<file path="src/rtl/servo_move_sequencer_if.sv">
// rtl/servo_move_sequencer_if.sv - move command handshake bundle for servo_move_sequencer
interface servo_move_sequencer_if #(
  parameter int DUR_W = 12
);
  logic             cmd_valid;
  logic             cmd_ready;
  logic [2:0]       cmd_dir;
  logic [DUR_W-1:0] cmd_ms;

  modport master (output cmd_valid, output cmd_dir, output cmd_ms, input cmd_ready);
  modport slave  (input cmd_valid, input cmd_dir, input cmd_ms, output cmd_ready);
endinterface

</file>
<file path="src/rtl/servo_move_sequencer.sv">
// rtl/servo_move_sequencer.sv - queued timed-motion sequencer driving the servo controller
module servo_move_sequencer #(
  parameter int TICK_CYCLES = 50000,
  parameter int SETTLE_MS   = 20,
  parameter int DEPTH       = 4,
  parameter int DUR_W       = 12
) (
  input  logic                   clk,
  input  logic                   resetn,
  servo_move_sequencer_if.slave  cmd,
  input  logic                   abort,
  output logic [2:0]             direction,
  output logic                   useServo,
  output logic                   busy,
  output logic                   done,
  output logic [$clog2(DEPTH):0] queue_count
);
  localparam int AW = $clog2(DEPTH);
  localparam int PW = (TICK_CYCLES > 1) ? $clog2(TICK_CYCLES) : 1;

  typedef enum logic [1:0] {S_IDLE, S_RUN, S_SETTLE} state_t;

  state_t           state_q, state_d;
  logic [PW-1:0]    presc_q, presc_d;
  logic [DUR_W-1:0] ms_q, ms_d;
  logic             init_q;
  logic             servo_d, done_d;
  logic [2:0]       dir_d;

  logic [2:0]       fifo_dir [DEPTH];
  logic [DUR_W-1:0] fifo_ms  [DEPTH];
  logic [AW-1:0]    wr_ptr, rd_ptr;
  logic [AW:0]      count_q;
  logic             push, pop;
  logic [2:0]       head_dir, exec_dir;
  logic [DUR_W-1:0] head_ms;
  logic             tick, last_ms;

  assign cmd.cmd_ready = !abort && (count_q < (AW+1)'(DEPTH));
  assign push          = cmd.cmd_valid && cmd.cmd_ready;
  assign head_dir      = fifo_dir[rd_ptr];
  assign head_ms       = fifo_ms[rd_ptr];
  // Reserved codes are kept in the queue but drive the wheels as stop.
  assign exec_dir      = (head_dir > 3'd4) ? 3'd0 : head_dir;
  assign tick          = (presc_q == PW'(TICK_CYCLES - 1));
  assign last_ms       = (ms_q == DUR_W'(1));
  assign busy          = (state_q != S_IDLE) || (count_q != '0);
  assign queue_count   = count_q;

  always_ff @(posedge clk) begin
    if (push) begin
      fifo_dir[wr_ptr] <= cmd.cmd_dir;
      fifo_ms[wr_ptr]  <= cmd.cmd_ms;
    end
  end

  always_ff @(posedge clk or negedge resetn) begin
    if (!resetn) begin
      wr_ptr  <= '0;
      rd_ptr  <= '0;
      count_q <= '0;
    end else if (abort) begin
      wr_ptr  <= '0;
      rd_ptr  <= '0;
      count_q <= '0;
    end else begin
      if (push) wr_ptr <= wr_ptr + AW'(1);
      if (pop)  rd_ptr <= rd_ptr + AW'(1);
      case ({push, pop})
        2'b10:   count_q <= count_q + (AW+1)'(1);
        2'b01:   count_q <= count_q - (AW+1)'(1);
        default: count_q <= count_q;
      endcase
    end
  end

  always_ff @(posedge clk or negedge resetn) begin
    if (!resetn) state_q <= S_IDLE;
    else         state_q <= state_d;
  end

  always_comb begin
    state_d = state_q;
    if (abort) begin
      state_d = S_IDLE;
    end else begin
      case (state_q)
        S_IDLE:   if (count_q != '0 && head_ms != '0) state_d = S_RUN;
        S_RUN:    if (tick && last_ms) state_d = (SETTLE_MS == 0) ? S_IDLE : S_SETTLE;
        S_SETTLE: if (tick && last_ms) state_d = S_IDLE;
        default:  state_d = S_IDLE;
      endcase
    end
  end

  // The settle interval reuses ms_left, reloaded with SETTLE_MS at the stop edge.
  always_comb begin
    pop     = 1'b0;
    servo_d = 1'b0;
    done_d  = 1'b0;
    dir_d   = direction;
    presc_d = presc_q;
    ms_d    = ms_q;
    if (abort) begin
      servo_d = 1'b1;
      dir_d   = 3'd0;
      presc_d = '0;
    end else begin
      case (state_q)
        S_IDLE: begin
          presc_d = '0;
          if (count_q != '0) begin
            pop = 1'b1;
            if (head_ms != '0) begin
              dir_d   = exec_dir;
              servo_d = 1'b1;
              ms_d    = head_ms;
            end else begin
              done_d = 1'b1;
            end
          end
        end
        S_RUN, S_SETTLE: begin
          presc_d = tick ? '0 : presc_q + PW'(1);
          if (tick) begin
            ms_d = ms_q - DUR_W'(1);
            if (last_ms && state_q == S_RUN) begin
              dir_d   = 3'd0;
              servo_d = 1'b1;
              done_d  = 1'b1;
              ms_d    = DUR_W'(SETTLE_MS);
            end
          end
        end
        default: presc_d = '0;
      endcase
    end
    // First edge out of reset latches stop downstream; the queue is empty then.
    if (init_q) begin
      servo_d = 1'b1;
      dir_d   = 3'd0;
    end
  end

  always_ff @(posedge clk or negedge resetn) begin
    if (!resetn) begin
      presc_q   <= '0;
      ms_q      <= '0;
      init_q    <= 1'b1;
      direction <= 3'd0;
      useServo  <= 1'b0;
      done      <= 1'b0;
    end else begin
      presc_q   <= presc_d;
      ms_q      <= ms_d;
      init_q    <= 1'b0;
      direction <= dir_d;
      useServo  <= servo_d;
      done      <= done_d;
    end
  end
endmodule

</file>
<file path="src/flat_wrapper.sv">
// flat-port wrapper written by rule: the top's interface ports become plain ports
module servo_move_sequencer_flat 
#(
  parameter int TICK_CYCLES = 50000,
  parameter int SETTLE_MS   = 20,
  parameter int DEPTH       = 4,
  parameter int DUR_W       = 12
)
  (clk, resetn, abort, direction, useServo, busy, done, queue_count, cmd_cmd_valid, cmd_cmd_dir, cmd_cmd_ms, cmd_cmd_ready);
  servo_move_sequencer_if #(.DUR_W(DUR_W)) cmd_i ();
  input  logic clk;
  input  logic resetn;
  input  logic abort;
  output logic [2:0] direction;
  output logic useServo;
  output logic busy;
  output logic done;
  output logic [$clog2(DEPTH):0] queue_count;
  input wire logic [$bits(cmd_i.cmd_valid)-1:0] cmd_cmd_valid;
  input wire logic [$bits(cmd_i.cmd_dir)-1:0] cmd_cmd_dir;
  input wire logic [$bits(cmd_i.cmd_ms)-1:0] cmd_cmd_ms;
  output wire logic [$bits(cmd_i.cmd_ready)-1:0] cmd_cmd_ready;
  assign cmd_i.cmd_valid = cmd_cmd_valid;
  assign cmd_i.cmd_dir = cmd_cmd_dir;
  assign cmd_i.cmd_ms = cmd_cmd_ms;
  assign cmd_cmd_ready = cmd_i.cmd_ready;
  servo_move_sequencer #(.TICK_CYCLES(TICK_CYCLES), .SETTLE_MS(SETTLE_MS), .DEPTH(DEPTH), .DUR_W(DUR_W)) u_core (.clk(clk), .resetn(resetn), .cmd(cmd_i), .abort(abort), .direction(direction), .useServo(useServo), .busy(busy), .done(done), .queue_count(queue_count));
endmodule
</file>
<file path="config.mk">
export PLATFORM = asap7
export DESIGN_NAME = servo_move_sequencer_flat
export DESIGN_NICKNAME = d
export VERILOG_FILES = /design/src/rtl/servo_move_sequencer_if.sv /design/src/rtl/servo_move_sequencer.sv /design/src/flat_wrapper.sv
export SDC_FILE = /design/constraint.sdc
export NUM_CORES = 1
export LEC_CHECK = 0
export BUFFER_PORTS_ARGS = -buffer_cell BUFx2_ASAP7_75t_R
export CORE_MARGIN = 3
export CORE_UTILIZATION = 55
export CORNER = TC
export DETAILED_ROUTE_END_ITERATION = 8
export PLACE_DENSITY = 0.83
export SLEW_MARGIN = 20
export SYNTH_ARGS = -nofsm -noshare
export SYNTH_HDL_FRONTEND = slang
export SYNTH_SLANG_ARGS = --single-unit
export TNS_END_PERCENT = 30
</file>
<file path="constraint.sdc">
# times in ps, capacitances in fF
create_clock -name clk -period 656 [get_ports clk]
set_input_delay 98.4 -clock clk [delete_from_list [all_inputs] [get_ports clk]]
set_output_delay 98.4 -clock clk [all_outputs]
set_load 5 [all_outputs]
</file>
After elaboration in Yosys (flattened, before gate mapping)
Memory sizes are Yosys's and may differ from the RTL's.
Cells that the tools add are included.
{"block": "totals", "input_bits": 19, "ram_bits": 60, "register_bits": 43, "mem_count": 2, "output_inout_bits": 10, "elab_cells": 100}
{"block": "op_classes", "n_bitwise": 1, "eq_ne": 16, "n_reduce_logical": 20, "add_sub_neg": 6, "mux": 43, "n_lt_le_gt_ge": 2}
{"memory": "u_core.fifo_ms", "depth": 4, "word_bits": 12, "read_ports": 1, "rd_clocked_by_memory_dff": 0, "write_ports": 1, "line_no": "servo_move_sequencer.sv:31", "text": "logic [DUR_W-1:0] fifo_ms [DEPTH];"}
{"memory": "u_core.fifo_dir", "depth": 4, "word_bits": 3, "read_ports": 1, "rd_clocked_by_memory_dff": 0, "write_ports": 1, "line_no": "servo_move_sequencer.sv:30", "text": "logic [2:0] fifo_dir [DEPTH];"}
{"cell": "12-bit 2-to-1 mux", "n": 4}
{"cell": "16-bit 2-to-1 mux", "n": 3}
{"cell": "3-bit 2-to-1 mux", "n": 8}
{"cell": "12-bit case mux with 2 select lines", "n": 1}
{"cell": "16-bit by 1-bit adder with 16-bit output, second input constant", "n": 1}
{"cell": "16-bit equality test, second input constant", "n": 1}
{"cell": "2-bit 2-to-1 mux", "n": 8}
{"cell": "4-bit by 2-bit inequality test with 1-bit output, second input constant", "n": 4}
{"cell": "1-bit 2-to-1 mux", "n": 14}
{"cell": "12-bit by 1-bit equality test with 1-bit output, second input constant", "n": 1}
{"cell": "3-bit case mux with 2 select lines", "n": 2}
{"cell": "12-bit nonzero test", "n": 1}
{"cell": "12-bit by 1-bit subtractor with 12-bit output, second input constant", "n": 1}
{"cell": "5-bit AND reduction", "n": 2}
{"cell": "3-bit by 2-bit inequality test with 1-bit output, second input constant", "n": 3}
{"cell": "2-bit nonzero test", "n": 4}
{"cell": "2-bit by 1-bit inequality test with 1-bit output, second input constant", "n": 3}
{"cell": "2-bit case mux with 3 select lines", "n": 1}
{"cell": "3-bit nonzero test", "n": 2}
{"cell": "1-bit logical AND", "n": 5}
{"cell": "2-bit by 1-bit adder with 2-bit output, second input constant", "n": 2}
{"cell": "2-bit by 1-bit equality test with 1-bit output, second input constant", "n": 2}
{"cell": "2-bit equality test, second input constant", "n": 2}
{"cell": "1-bit case mux with 2 select lines", "n": 2}
{"cell": "other kinds (11)", "n": 11}

Logic depth before layout (Yosys ltp)
Gate-level depths: netlist (run 1).
An unclocked memory read counts as a cell.
{"block": "logic_depth", "word_depth": 8, "ltp_mapped": 10, "mapped_depth_nobuf": 8}

Worst setup path after synthesis (run 1)
No wires, ideal clock.
{"block": "synth_timing", "path_kind": "reg-to-reg", "startpoint": "register u_core.presc_q[0]", "endpoint": "register u_core.ms_q[0]", "arrival_ps": 347.0, "setup_time_ps": 19.0, "path_slack_ps": 290.0, "synth_period_minus_slack_ps": 366.0, "path_buffers": 2, "required_time_ps": 637.0, "path_stages_with_launch": 9, "cell_sequence": "DFFASRHQNx1 -> OR4x2 -> OR5x1 -> OR5x1 -> BUFx6f -> AOI21x1 -> BUFx6f -> AO21x1 -> OA21x2"}
{"block": "synth_between", "elab_chain_len": 3}
{"item": "start, declared", "line_no": "servo_move_sequencer.sv:24", "text": "logic [PW-1:0] presc_q, presc_d;"}
{"item": "start signal, assigned", "line_no": "servo_move_sequencer.sv:154", "text": "presc_q <= presc_d;"}
{"item": "16-bit equality test", "line_no": "servo_move_sequencer.sv:45", "text": "assign tick = (presc_q == PW'(TICK_CYCLES - 1));"}
{"item": "2-bit by 1-bit inequality test with 1-bit output (no line)"}
{"item": "5-bit AND reduction (no line)"}
{"item": "end signal, assigned", "line_no": "servo_move_sequencer.sv:155", "text": "ms_q <= ms_d;"}
{"item": "end, declared", "line_no": "servo_move_sequencer.sv:25", "text": "logic [DUR_W-1:0] ms_q, ms_d;"}
Every way passes these cells.
A chain may end at the register's enable or synchronous reset.

Worst setup path in the final report (run 1)
{"block": "layout_timing", "startpoint": "register u_core.rd_ptr[1]", "endpoint": "register u_core.ms_q[4]"}
{"block": "layout_between", "elab_chain_len": 4, "elab_cells_between_ends": 7, "cone_classes": "eq/ne: 1; mux: 3; reduce/logical: 2; memory: 1"}
{"item": "start, declared", "line_no": "servo_move_sequencer.sv:32", "text": "logic [AW-1:0] wr_ptr, rd_ptr;"}
{"item": "start signal, assigned", "line_no": "servo_move_sequencer.sv:68", "text": "if (pop) rd_ptr <= rd_ptr + AW'(1);"}
{"item": "memory 4 x 12 bit (*)"}
{"item": "12-bit nonzero test / 12-bit 2-to-1 mux (equally long branches)", "line_no": "servo_move_sequencer.sv:114", "text": "if (head_ms != '0) begin"}
{"item": "2-bit by 1-bit inequality test with 1-bit output (no line) / 12-bit 2-to-1 mux (equally long branches)"}
{"item": "5-bit AND reduction (no line) / 12-bit case mux with 2 select lines (equally long branches)"}
Every way passes the cells marked *; elsewhere a longest branch is shown, timed or not. The select of a mux whose other input is x is not followed.

==> impl_metrics.env, run 1 <==
export IMPL_clkLatencyLatePin_ps=70
export IMPL_irDropWorstVdd_uv=3262
export IMPL_cts_sinks=103
export IMPL_track_usage=0.05440
export IMPL_yosysSeqAreaShare=0.4247
export IMPL_io_buffers=28
export IMPL_dp_hpwl_mm=1.078
export IMPL_wl_m3_um=746
export IMPL_grt_pass1_wl_mm=2.383
export IMPL_cts_inserted_buffers=9
export IMPL_power_uw=951.5
export IMPL_worstPathArrival_ps=498
export IMPL_utilization=0.6198
export IMPL_first_pass_iters=4
export IMPL_fp_dieW_um=18.03
export IMPL_synth_top_area_cell="DFFHQNx1"
export IMPL_synth_avg_cell_area_um2=0.1324
export IMPL_rsz0062_at_grt="false"
export IMPL_final_antenna_net_count=0
export IMPL_fin_crit_sh=0.6802
export IMPL_wl_m4_um=162
export IMPL_startpoint_type="flip-flop"
export IMPL_yosysWarningCount=1
export IMPL_p_leak_nw=61.93
export IMPL_die_h_um=18.03
export IMPL_power_density_nw_per_um2=11030
export IMPL_slew_viol_final=0
export IMPL_synth_cell_type_count=36
export IMPL_cts_root_buf="BUFx4"
export IMPL_required_ps=707
export IMPL_grt_ovfl_total=0
export IMPL_synthCells=601
export IMPL_htreeDepth=3
export IMPL_cts_setup_buffers=0
export IMPL_io_pins=29
export IMPL_wl_m2_um=522
export IMPL_antenna_cells=0
export IMPL_grt_max_degree=64
export IMPL_worst_slew_pin_slew_ps=203.5
export IMPL_ys_flop_type="DFFHQNx1"
export IMPL_start_util=0.5718
export IMPL_ys_ff_latch=103
export IMPL_core_area_um2=139.2
export IMPL_hold_class="in -> reg"
export IMPL_remaining_drc_errors=0
export IMPL_relSlewSlack=0.3641
export IMPL_vias=5520
export IMPL_regArea_um2=33.80
export IMPL_swShare=0.3770
export IMPL_area_delta_synth_final_pct=8.409
export IMPL_synth_area_leaders="DFFHQNx1, DFFASRHQNx1, NAND2x1"
export IMPL_wl_per_cell_um=1.974
export IMPL_clk_path_buf_depth=2
export IMPL_yosysMostFrequentCell="NAND2x1"
export IMPL_holdBufCountCts=0
export IMPL_netlist_top_cells_count="NAND2x1, AO21x1, DFFHQNx1"
export IMPL_layout_drive_gt1_share=0.2339
export IMPL_multi_input_area_um2=39.82
export IMPL_wl_mm=1.461
export IMPL_grt_pass1_vias=5077
export IMPL_finalSetupTns_ps=0
export IMPL_fmax_mhz=2241
export IMPL_combPwrFrac=0.475
export IMPL_drt_iter0_drc=130
export IMPL_gp_congestion=0.5764
export IMPL_dp_cells=724
export IMPL_setup_viol=0
export IMPL_skew_ps=6.714
export IMPL_outcome="complete, no violations"
export IMPL_hold_viol=0
export IMPL_via_per_inst=7.459
export IMPL_seq_power_share=0.374
export IMPL_fin_cells=740
export IMPL_netSwitchingPower_uw=358.7
export IMPL_place_ws_ps=216.7
export IMPL_layout_setup_ws_ps=209.8
export IMPL_clockPowerShare=0.151
export IMPL_cts_tree="built"
export IMPL_critPathCaptureType="flip-flop"
export IMPL_ctsResizeCount=0
export IMPL_critPathKind="reg -> reg"
export IMPL_netlist_area_leader_share=0.2199
export IMPL_nets=669
export IMPL_die_area_um2=325.0
export IMPL_crit_path_max_fanout=18
export IMPL_max_cap_viol_count=0
export IMPL_min_period_ps=446.2
export IMPL_clk_pin_slew_ps=31
export IMPL_p_int_uw=592.8
export IMPL_rows=43
export IMPL_synth_area_um2=79.58
export IMPL_n_fill_cell=670
export IMPL_async_flop_share=0.4175
## worst max-delay path, cell delays in order (launching register included)
cell,delay [ps]
DFFASRHQNx1,109
INVx1,62
OA211x2,65
OR4x1,43
OR4x1,63
OAI21x1,44
OA211x2,39
## power groups by stage
stage	registers [mW]	clock network, mW	logic, mW
after floorplan	0.354	0	0.426
after global placement	0.362	0	0.440
after detailed placement	0.363	0	0.448
after CTS	0.356	0.145	0.449
after global routing	0.361	0.150	0.472
final	0.356	0.143	0.452
## stage by stage
| step | hold WS [ps] | area [um^2] |
|---|---|---|
| final | 42.51 | 86.27 |
| after global routing | 39.51 | 86.27 |
| after CTS | 40.76 | 86.27 |
| after detailed placement | 55.11 | 83.18 |
| after global placement | 55.20 | 82.89 |
| after floorplan | 53.53 | 81.41 |
## kinds of logic (layout without fill, tap and decap cells)
logic type	count (synthesis)	after routing	share of synthesized area
other	2	44	0.001099
DFF	103	103	0.4247
xor gates and xnor gates	9	9	0.01814
and+or+nand+nor	229	229	0.2673
AOI/OAI and AO/OA	161	161	0.2123
adders and majority gates	1	1	0.002565
buffers and inverters	96	107	0.07384
## worst paths after layout
| path | end | cells past startpoint | startpoint | slack (ps) |
|---|---|---|---|---|
| hold reg to reg | u_core.fifo_ms[0][7] | 1 | u_core.fifo_ms[0][7] | 54 |
| min in group asynchronous | u_core.presc_q[3] | 1 | resetn | 56 |
| setup reg to reg | u_core.ms_q[4] | 6 | u_core.rd_ptr[1] | 210 |
| setup / recovery | u_core.ms_q[4] | 6 | u_core.rd_ptr[1] | 210 |
| hold / removal | u_core.done | 2 | abort | 43 |
| max in group asynchronous | u_core.init_q | 1 | resetn | 506 |
## flip-flops by register name, summed over array words and instances (netlist names)
| name | flops |
|---|---|
| u_core.fifo_ms | 48 |
| u_core.useServo | 1 |
| u_core.wr_ptr | 2 |
| u_core.init_q | 1 |
| u_core.queue_count | 3 |
| u_core.presc_q | 16 |
| u_core.rd_ptr | 2 |
| u_core.direction | 3 |
| u_core.ms_q | 12 |
| u_core.state_q | 2 |
| u_core.done | 1 |
| u_core.fifo_dir | 12 |
## metal layers
layer	track usage	up-vias	part of all wire
M7	0	-	0
M2	0.1146	3014	0.36
M5	0.01183	0	0.021
M3	0.1143	331	0.51
M4	0.02236	41	0.11
M6	0	0	0
M1	-	2134	-
## placed cells by master, fill, tap and decap left out, types with 5 or more instances in the layout
master	n
INVx1	58
OA21x2	26
DFFASRHQNx1	43
NAND2x1	64
AND2x2	15
AOI21x1	7
OAI21x1	12
NOR2x1	44
BUFx4	9
OA211x2	40
BUFx2	28
OR4x1	22
AO21x1	63
AND4x1	20
OR5x1	6
OAI22x1	5
DFFHQNx1	60
OR2x2	11
AND3x1	28
TIEHIx1	43
OR3x1	11
XNOR2x2	6
## layout make-up
| class | count | area share |
|---|---|---|
| Timing Repair Buffer | 33 | 0.03008 |
| Multi-Input combinational cell | 400 | 0.4616 |
| Clock buffer | 13 | 0.02721 |
| Inverter | 58 | 0.02941 |
| Clock inverter | 3 | 0.008619 |
| Tie cell | 44 | 0.02231 |
| Tap cell | 86 | 0.02907 |
| Sequential cell | 103 | 0.3918 |
No activity file was read; power rests on OpenSTA's default activity.
==> inputs of run 2 (changes only) <==
--- a/config.mk
+++ b/config.mk
@@ -10,7 +10,7 @@
 export CORE_UTILIZATION = 55
 export CORNER = TC
 export DETAILED_ROUTE_END_ITERATION = 8
-export PLACE_DENSITY = 0.83
+export PLACE_DENSITY = 0.86
 export SLEW_MARGIN = 20
 export SYNTH_ARGS = -nofsm -noshare
 export SYNTH_HDL_FRONTEND = slang
==> constraint.sdc (replaced) <==
# times in ps, capacitances in fF
create_clock -name clk -period 395 [get_ports clk]
set_input_delay 59.25 -clock clk [delete_from_list [all_inputs] [get_ports clk]]
set_output_delay 59.25 -clock clk [all_outputs]
set_load 5 [all_outputs]
==> run 2 against run 1 <==
Die area stayed put. Sequential cell count unchanged. Via count is essentially flat. Sequential power grew 64%. Maximum frequency rose by 17%. Largest cell class unchanged. Design area rose by 0.37%.
==> impl_metrics.env, run 2 (synthesis results as in run 1) <==
export IMPL_path_cells="OR4x2 > OR5x1 > OR5x1 > BUFx3 > AO21x1 > AO221x1 > NAND3x1"
export IMPL_nets=685
export IMPL_skew_ps=6.884
export IMPL_outcome="complete, no violations"
export IMPL_relSlewSlack=0.5930
export IMPL_fmax_mhz=2619
export IMPL_largest_reg_flops=48
export IMPL_n_fill_cell=712
export IMPL_htreeDepth=3
export IMPL_crit_top_cell="OR5x1"
export IMPL_area_delta_synth_final_pct=8.812
export IMPL_fin_cells=756
export IMPL_cts_setup_buffers=0
export IMPL_die_area_um2=325.0
export IMPL_regMostFlops="u_core.fifo_ms"
export IMPL_crit_path_max_fanout=7
export IMPL_slew_viol_final=0
export IMPL_first_pass_iters=4
export IMPL_min_period_ps=381.8
export IMPL_io_pins=29
export IMPL_worst_slew_pin_slew_ps=130.2
export IMPL_layout_setup_ws_ps=13.17
export IMPL_clk_pin_slew_ps=32
export IMPL_startpoint_type="flip-flop"
export IMPL_worstPathArrival_ps=431
export IMPL_largestRegisters="u_core.fifo_ms x48, u_core.presc_q x16"
export IMPL_grt_pass1_vias=5167
export IMPL_critPathBufInv=1
export IMPL_setup_viol=0
export IMPL_layout_common_cells="NAND2x1, AO21x1, DFFHQNx1"
export IMPL_dp_hpwl_mm=1.109
export IMPL_critPathCaptureType="flip-flop"
export IMPL_track_usage=0.05738
export IMPL_critPathKind="reg -> reg"
export IMPL_hold_class="in -> reg"
export IMPL_via_per_inst=7.303
export IMPL_required_ps=444
export IMPL_gp_congestion=0.5825
export IMPL_rsz0062_at_grt="false"
export IMPL_design_area_um2=86.59
export IMPL_layout_drive_gt1_share=0.2522
export IMPL_p_leak_nw=62.30
export IMPL_crit_path_top_delay_cell="DFFASRHQNx1"
export IMPL_cts_tree="built"
export IMPL_cts_sinks=103
export IMPL_cts_inserted_buffers=9
export IMPL_wl_mm=1.527
export IMPL_dp_cells=739
export IMPL_fin_crit_sh=0.9667
export IMPL_core_area_um2=139.2
export IMPL_clk_path_buf_depth=2
export IMPL_place_ws_ps=18.62
export IMPL_drt_iter0_drc=133
export IMPL_final_antenna_net_count=0
export IMPL_wl_per_cell_um=2.020
export IMPL_critPathMaxStageDelay_ps=81
export IMPL_irDropWorstVdd_uv=5241
export IMPL_die_h_um=18.03
export IMPL_holdBufCountCts=1
export IMPL_remaining_drc_errors=0
export IMPL_grt_max_degree=50
export IMPL_finalSetupTns_ps=0
export IMPL_utilization=0.6221
export IMPL_power_density_nw_per_um2=17720
export IMPL_start_util=0.5718
export IMPL_crit_family="simple AND/OR/NAND/NOR gates"
export IMPL_grt_pass1_wl_mm=2.493
export IMPL_fp_dieW_um=18.03
export IMPL_rows=43
export IMPL_ctsResizeCount=0
export IMPL_layout_commonest_cell="NAND2x1"
export IMPL_clkLatencyLatePin_ps=71
export IMPL_dpl_instance_area_um2=84.49
export IMPL_antenna_cells=0
export IMPL_hold_viol=0
export IMPL_max_cap_viol_count=0
export IMPL_cts_root_buf="BUFx4"
export IMPL_vias=5521
export IMPL_grt_ovfl_total=0
export IMPL_io_buffers=28
==> run 2: cell count changes in the layout (fill, tap and decap cells not counted), sizes merged <==
cell,previous run,this run
BUF,46,59
INV,59,62
==> run 2: cell type report <==
type | instances | area (um^2) | share of cell area
Clock buffer | 10 | 0.9914 | 0.01145
Clock inverter | 6 | 1.035 | 0.01195
Inverter | 58 | 2.537 | 0.02930
Multi-Input combinational cell | 400 | 39.82 | 0.4598
Sequential cell | 103 | 33.80 | 0.3903
Tap cell | 86 | 2.508 | 0.02896
Tie cell | 44 | 1.925 | 0.02223
Timing Repair Buffer | 49 | 3.980 | 0.04597
==> run 2: layer usage <==
layer	routed length, um	vias up	GRT usage	share of wire
M7	0	-	0	0
M6	0	0	0	0
M5	32	0	0.01307	0.021
M4	172	37	0.02440	0.11
M3	805	321	0.1237	0.53
M2	516	2997	0.1161	0.34
M1	-	2166	-	-
==> run 2: worst paths after layout <==
check                                startpoint               endpoint  slack [ps]  cells past startpoint
hold reg to reg            u_core.fifo_ms[0][7]   u_core.fifo_ms[0][7]          55                      1
setup reg to reg              u_core.presc_q[1]         u_core.ms_q[2]          13                      7
min in group asynchronous                resetn      u_core.presc_q[7]          11                      2
setup / recovery              u_core.presc_q[1]         u_core.ms_q[2]          13                      7
hold / removal                            abort            u_core.done           7                      2
max in group asynchronous                resetn  u_core.queue_count[2]         296                      3
==> run 2: through the flow <==
step,power (mW),hold WS (ps)
2_1_floorplan,1.295,32.58
3_3_place_gp,1.354,55.03
3_5_place_dp,1.370,57.08
4_1_cts,1.530,4.178
5_1_grt,1.584,3.255
6_report,1.534,6.619
==> run 2: report_power, final <==
group          internal [mW]  leakage [nW]  switching (mW)
combinational          0.388          39.9           0.393
sequential             0.486          20.4          0.0979
clock                 0.0545          1.98           0.115
==> inputs of run 3 (changes only) <==
--- a/config.mk
+++ b/config.mk
@@ -6,11 +6,12 @@
 export NUM_CORES = 1
 export LEC_CHECK = 0
 export BUFFER_PORTS_ARGS = -buffer_cell BUFx2_ASAP7_75t_R
+export CAP_MARGIN = 20
 export CORE_MARGIN = 3
 export CORE_UTILIZATION = 55
 export CORNER = TC
 export DETAILED_ROUTE_END_ITERATION = 8
-export PLACE_DENSITY = 0.86
+export PLACE_DENSITY = 0.83
 export SLEW_MARGIN = 20
 export SYNTH_ARGS = -nofsm -noshare
 export SYNTH_HDL_FRONTEND = slang
==> constraint.sdc (replaced) <==
# times in ps, capacitances in fF
create_clock -name clk -period 475 [get_ports clk]
set_input_delay 71.25 -clock clk [delete_from_list [all_inputs] [get_ports clk]]
set_output_delay 71.25 -clock clk [all_outputs]
set_load 5 [all_outputs]
==> run 3 against run 2 <==
Total power down 17%. Critical path depth down 1. Wire length down 5.0%. Sequential share of layout area up 0.28 points. Global-route usage down 0.32 points. Clock power down 7%. Hold slack better by 12 ps. Core utilization down 0.44 points. Sequential power down 17%. Largest power group unchanged. Combinational power down 20%.
==> impl_metrics.env, run 3 (synthesis results as in run 1) <==
export IMPL_vias=5483
export IMPL_dp_cells=727
export IMPL_clk_pin_slew_ps=31
export IMPL_largest_reg_flops=48
export IMPL_final_antenna_net_count=0
export IMPL_slew_viol_final=0
export IMPL_layout_commonest_cell="NAND2x1"
export IMPL_startpoint_type="flip-flop"
export IMPL_clkLatencyLatePin_ps=69
export IMPL_largestRegisters="u_core.fifo_ms x48, u_core.presc_q x16"
export IMPL_critPathKind="reg -> reg"
export IMPL_utilization=0.6177
export IMPL_crit_path_top_delay_cell="DFFASRHQNx1"
export IMPL_io_buffers=28
export IMPL_grt_pass1_wl_mm=2.352
export IMPL_rows=43
export IMPL_area_delta_synth_final_pct=8.043
export IMPL_ctsResizeCount=0
export IMPL_wl_mm=1.450
export IMPL_fmax_mhz=2406
export IMPL_layout_common_cells="NAND2x1, AO21x1, DFFHQNx1"
export IMPL_grt_ovfl_total=0
export IMPL_wl_per_cell_um=1.952
export IMPL_die_h_um=18.03
export IMPL_path_cells="OR4x2 > OR5x1 > OR5x1 > AOI21x1 > OAI21x1 > OA211x2"
export IMPL_rsz0062_at_grt="false"
export IMPL_gp_congestion=0.5606
export IMPL_fin_cells=743
export IMPL_min_period_ps=415.6
export IMPL_antenna_cells=0
export IMPL_drt_iter0_drc=165
export IMPL_irDropWorstVdd_uv=4583
export IMPL_relSlewSlack=0.4208
export IMPL_first_pass_iters=4
export IMPL_worstPathArrival_ps=479
export IMPL_via_per_inst=7.380
export IMPL_io_pins=29
export IMPL_htreeDepth=3
export IMPL_core_area_um2=139.2
export IMPL_fin_crit_sh=0.8750
export IMPL_setup_viol=0
export IMPL_track_usage=0.05413
export IMPL_layout_drive_gt1_share=0.2374
export IMPL_remaining_drc_errors=0
export IMPL_dp_hpwl_mm=1.035
export IMPL_cts_root_buf="BUFx4"
export IMPL_hold_viol=0
export IMPL_crit_top_cell="OR5x1"
export IMPL_start_util=0.5718
export IMPL_holdBufCountCts=0
export IMPL_required_ps=538
export IMPL_grt_pass1_vias=4911
export IMPL_nets=672
export IMPL_hold_class="in -> reg"
export IMPL_cts_setup_buffers=0
export IMPL_max_cap_viol_count=0
export IMPL_cts_inserted_buffers=9
export IMPL_critPathMaxStageDelay_ps=85
export IMPL_cts_sinks=103
export IMPL_outcome="complete, no violations"
export IMPL_regMostFlops="u_core.fifo_ms"
export IMPL_cts_tree="built"
export IMPL_p_leak_nw=60.88
export IMPL_die_area_um2=325.0
export IMPL_skew_ps=5.710
export IMPL_grt_max_degree=64
export IMPL_fp_dieW_um=18.03
export IMPL_power_density_nw_per_um2=14790
export IMPL_worst_slew_pin_slew_ps=185.3
export IMPL_crit_path_max_fanout=17
export IMPL_finalSetupTns_ps=0
export IMPL_clk_path_buf_depth=2
export IMPL_critPathCaptureType="flip-flop"
==> run 3: changes by cell type in the layout (fill, tap and decap cells not counted), sizes merged <==
cell | before | now
BUF | 59 | 47
INV | 62 | 60
CKINVDC | 2 | 3
==> run 3: metal layers <==
layer | up-vias | track usage | wire length [um]
M6 | 2 | 0 | 0
M2 | 2957 | 0.1159 | 507
M1 | 2140 | - | -
M5 | 2 | 0.01146 | 34
M4 | 41 | 0.02284 | 173
M3 | 341 | 0.1119 | 734
M7 | - | 0 | 0
==> run 3: final timing paths <==
kind | start | endpoint | slack (ps) | depth (start not counted)
min in group asynchronous | resetn | u_core.presc_q[4] | 34 | 1
hold reg to reg | u_core.fifo_ms[0][7] | u_core.fifo_ms[0][7] | 54 | 1
hold / removal | abort | u_core.done | 18 | 2
setup reg to reg | u_core.presc_q[0] | u_core.ms_q[4] | 59 | 6
max in group asynchronous | resetn | u_core.init_q | 360 | 1
setup / recovery | u_core.presc_q[0] | u_core.ms_q[4] | 59 | 6
==> run 3: final cells by class <==
| type | count | area (um^2) |
|---|---|---|
| fillers | 708 | 53.20 |
| multi-input cells | 400 | 39.82 |
| flip-flops and latches | 103 | 33.80 |
| repair buffers | 36 | 2.799 |
| inverters | 58 | 2.537 |
| well taps | 86 | 2.508 |
| tie cells | 44 | 1.925 |
| clock buffers | 11 | 1.429 |
| clock inverters | 5 | 1.166 |
==> run 3: power breakdown <==
group	switching, mW	internal, mW	total [mW]
clock	0.0937	0.0647	0.158
sequential	0.0824	0.404	0.486
combinational	0.318	0.309	0.627
==> run 3: worst max-delay path, delay by kind of cell (launching register included) <==
kind | cells | cell delay, ps
compound gates | 3 | 159
flops | 1 | 85
simple gates | 3 | 161
==> run 3: per-stage QoR <==
step / worst slack [ps] / hold slack, ps / cell area [um^2] / power (mW)
after detailed placement: 68.85 / 55.03 / 83.38 / 1.119
after global placement: 79.97 / 54.95 / 83.38 / 1.109
final: 59.36 / 18.39 / 85.98 / 1.271
after global routing: 52.12 / 14.43 / 85.98 / 1.315
after CTS: 63.20 / 16.18 / 85.98 / 1.270
after floorplan: 109.0 / 44.58 / 81.41 / 1.077
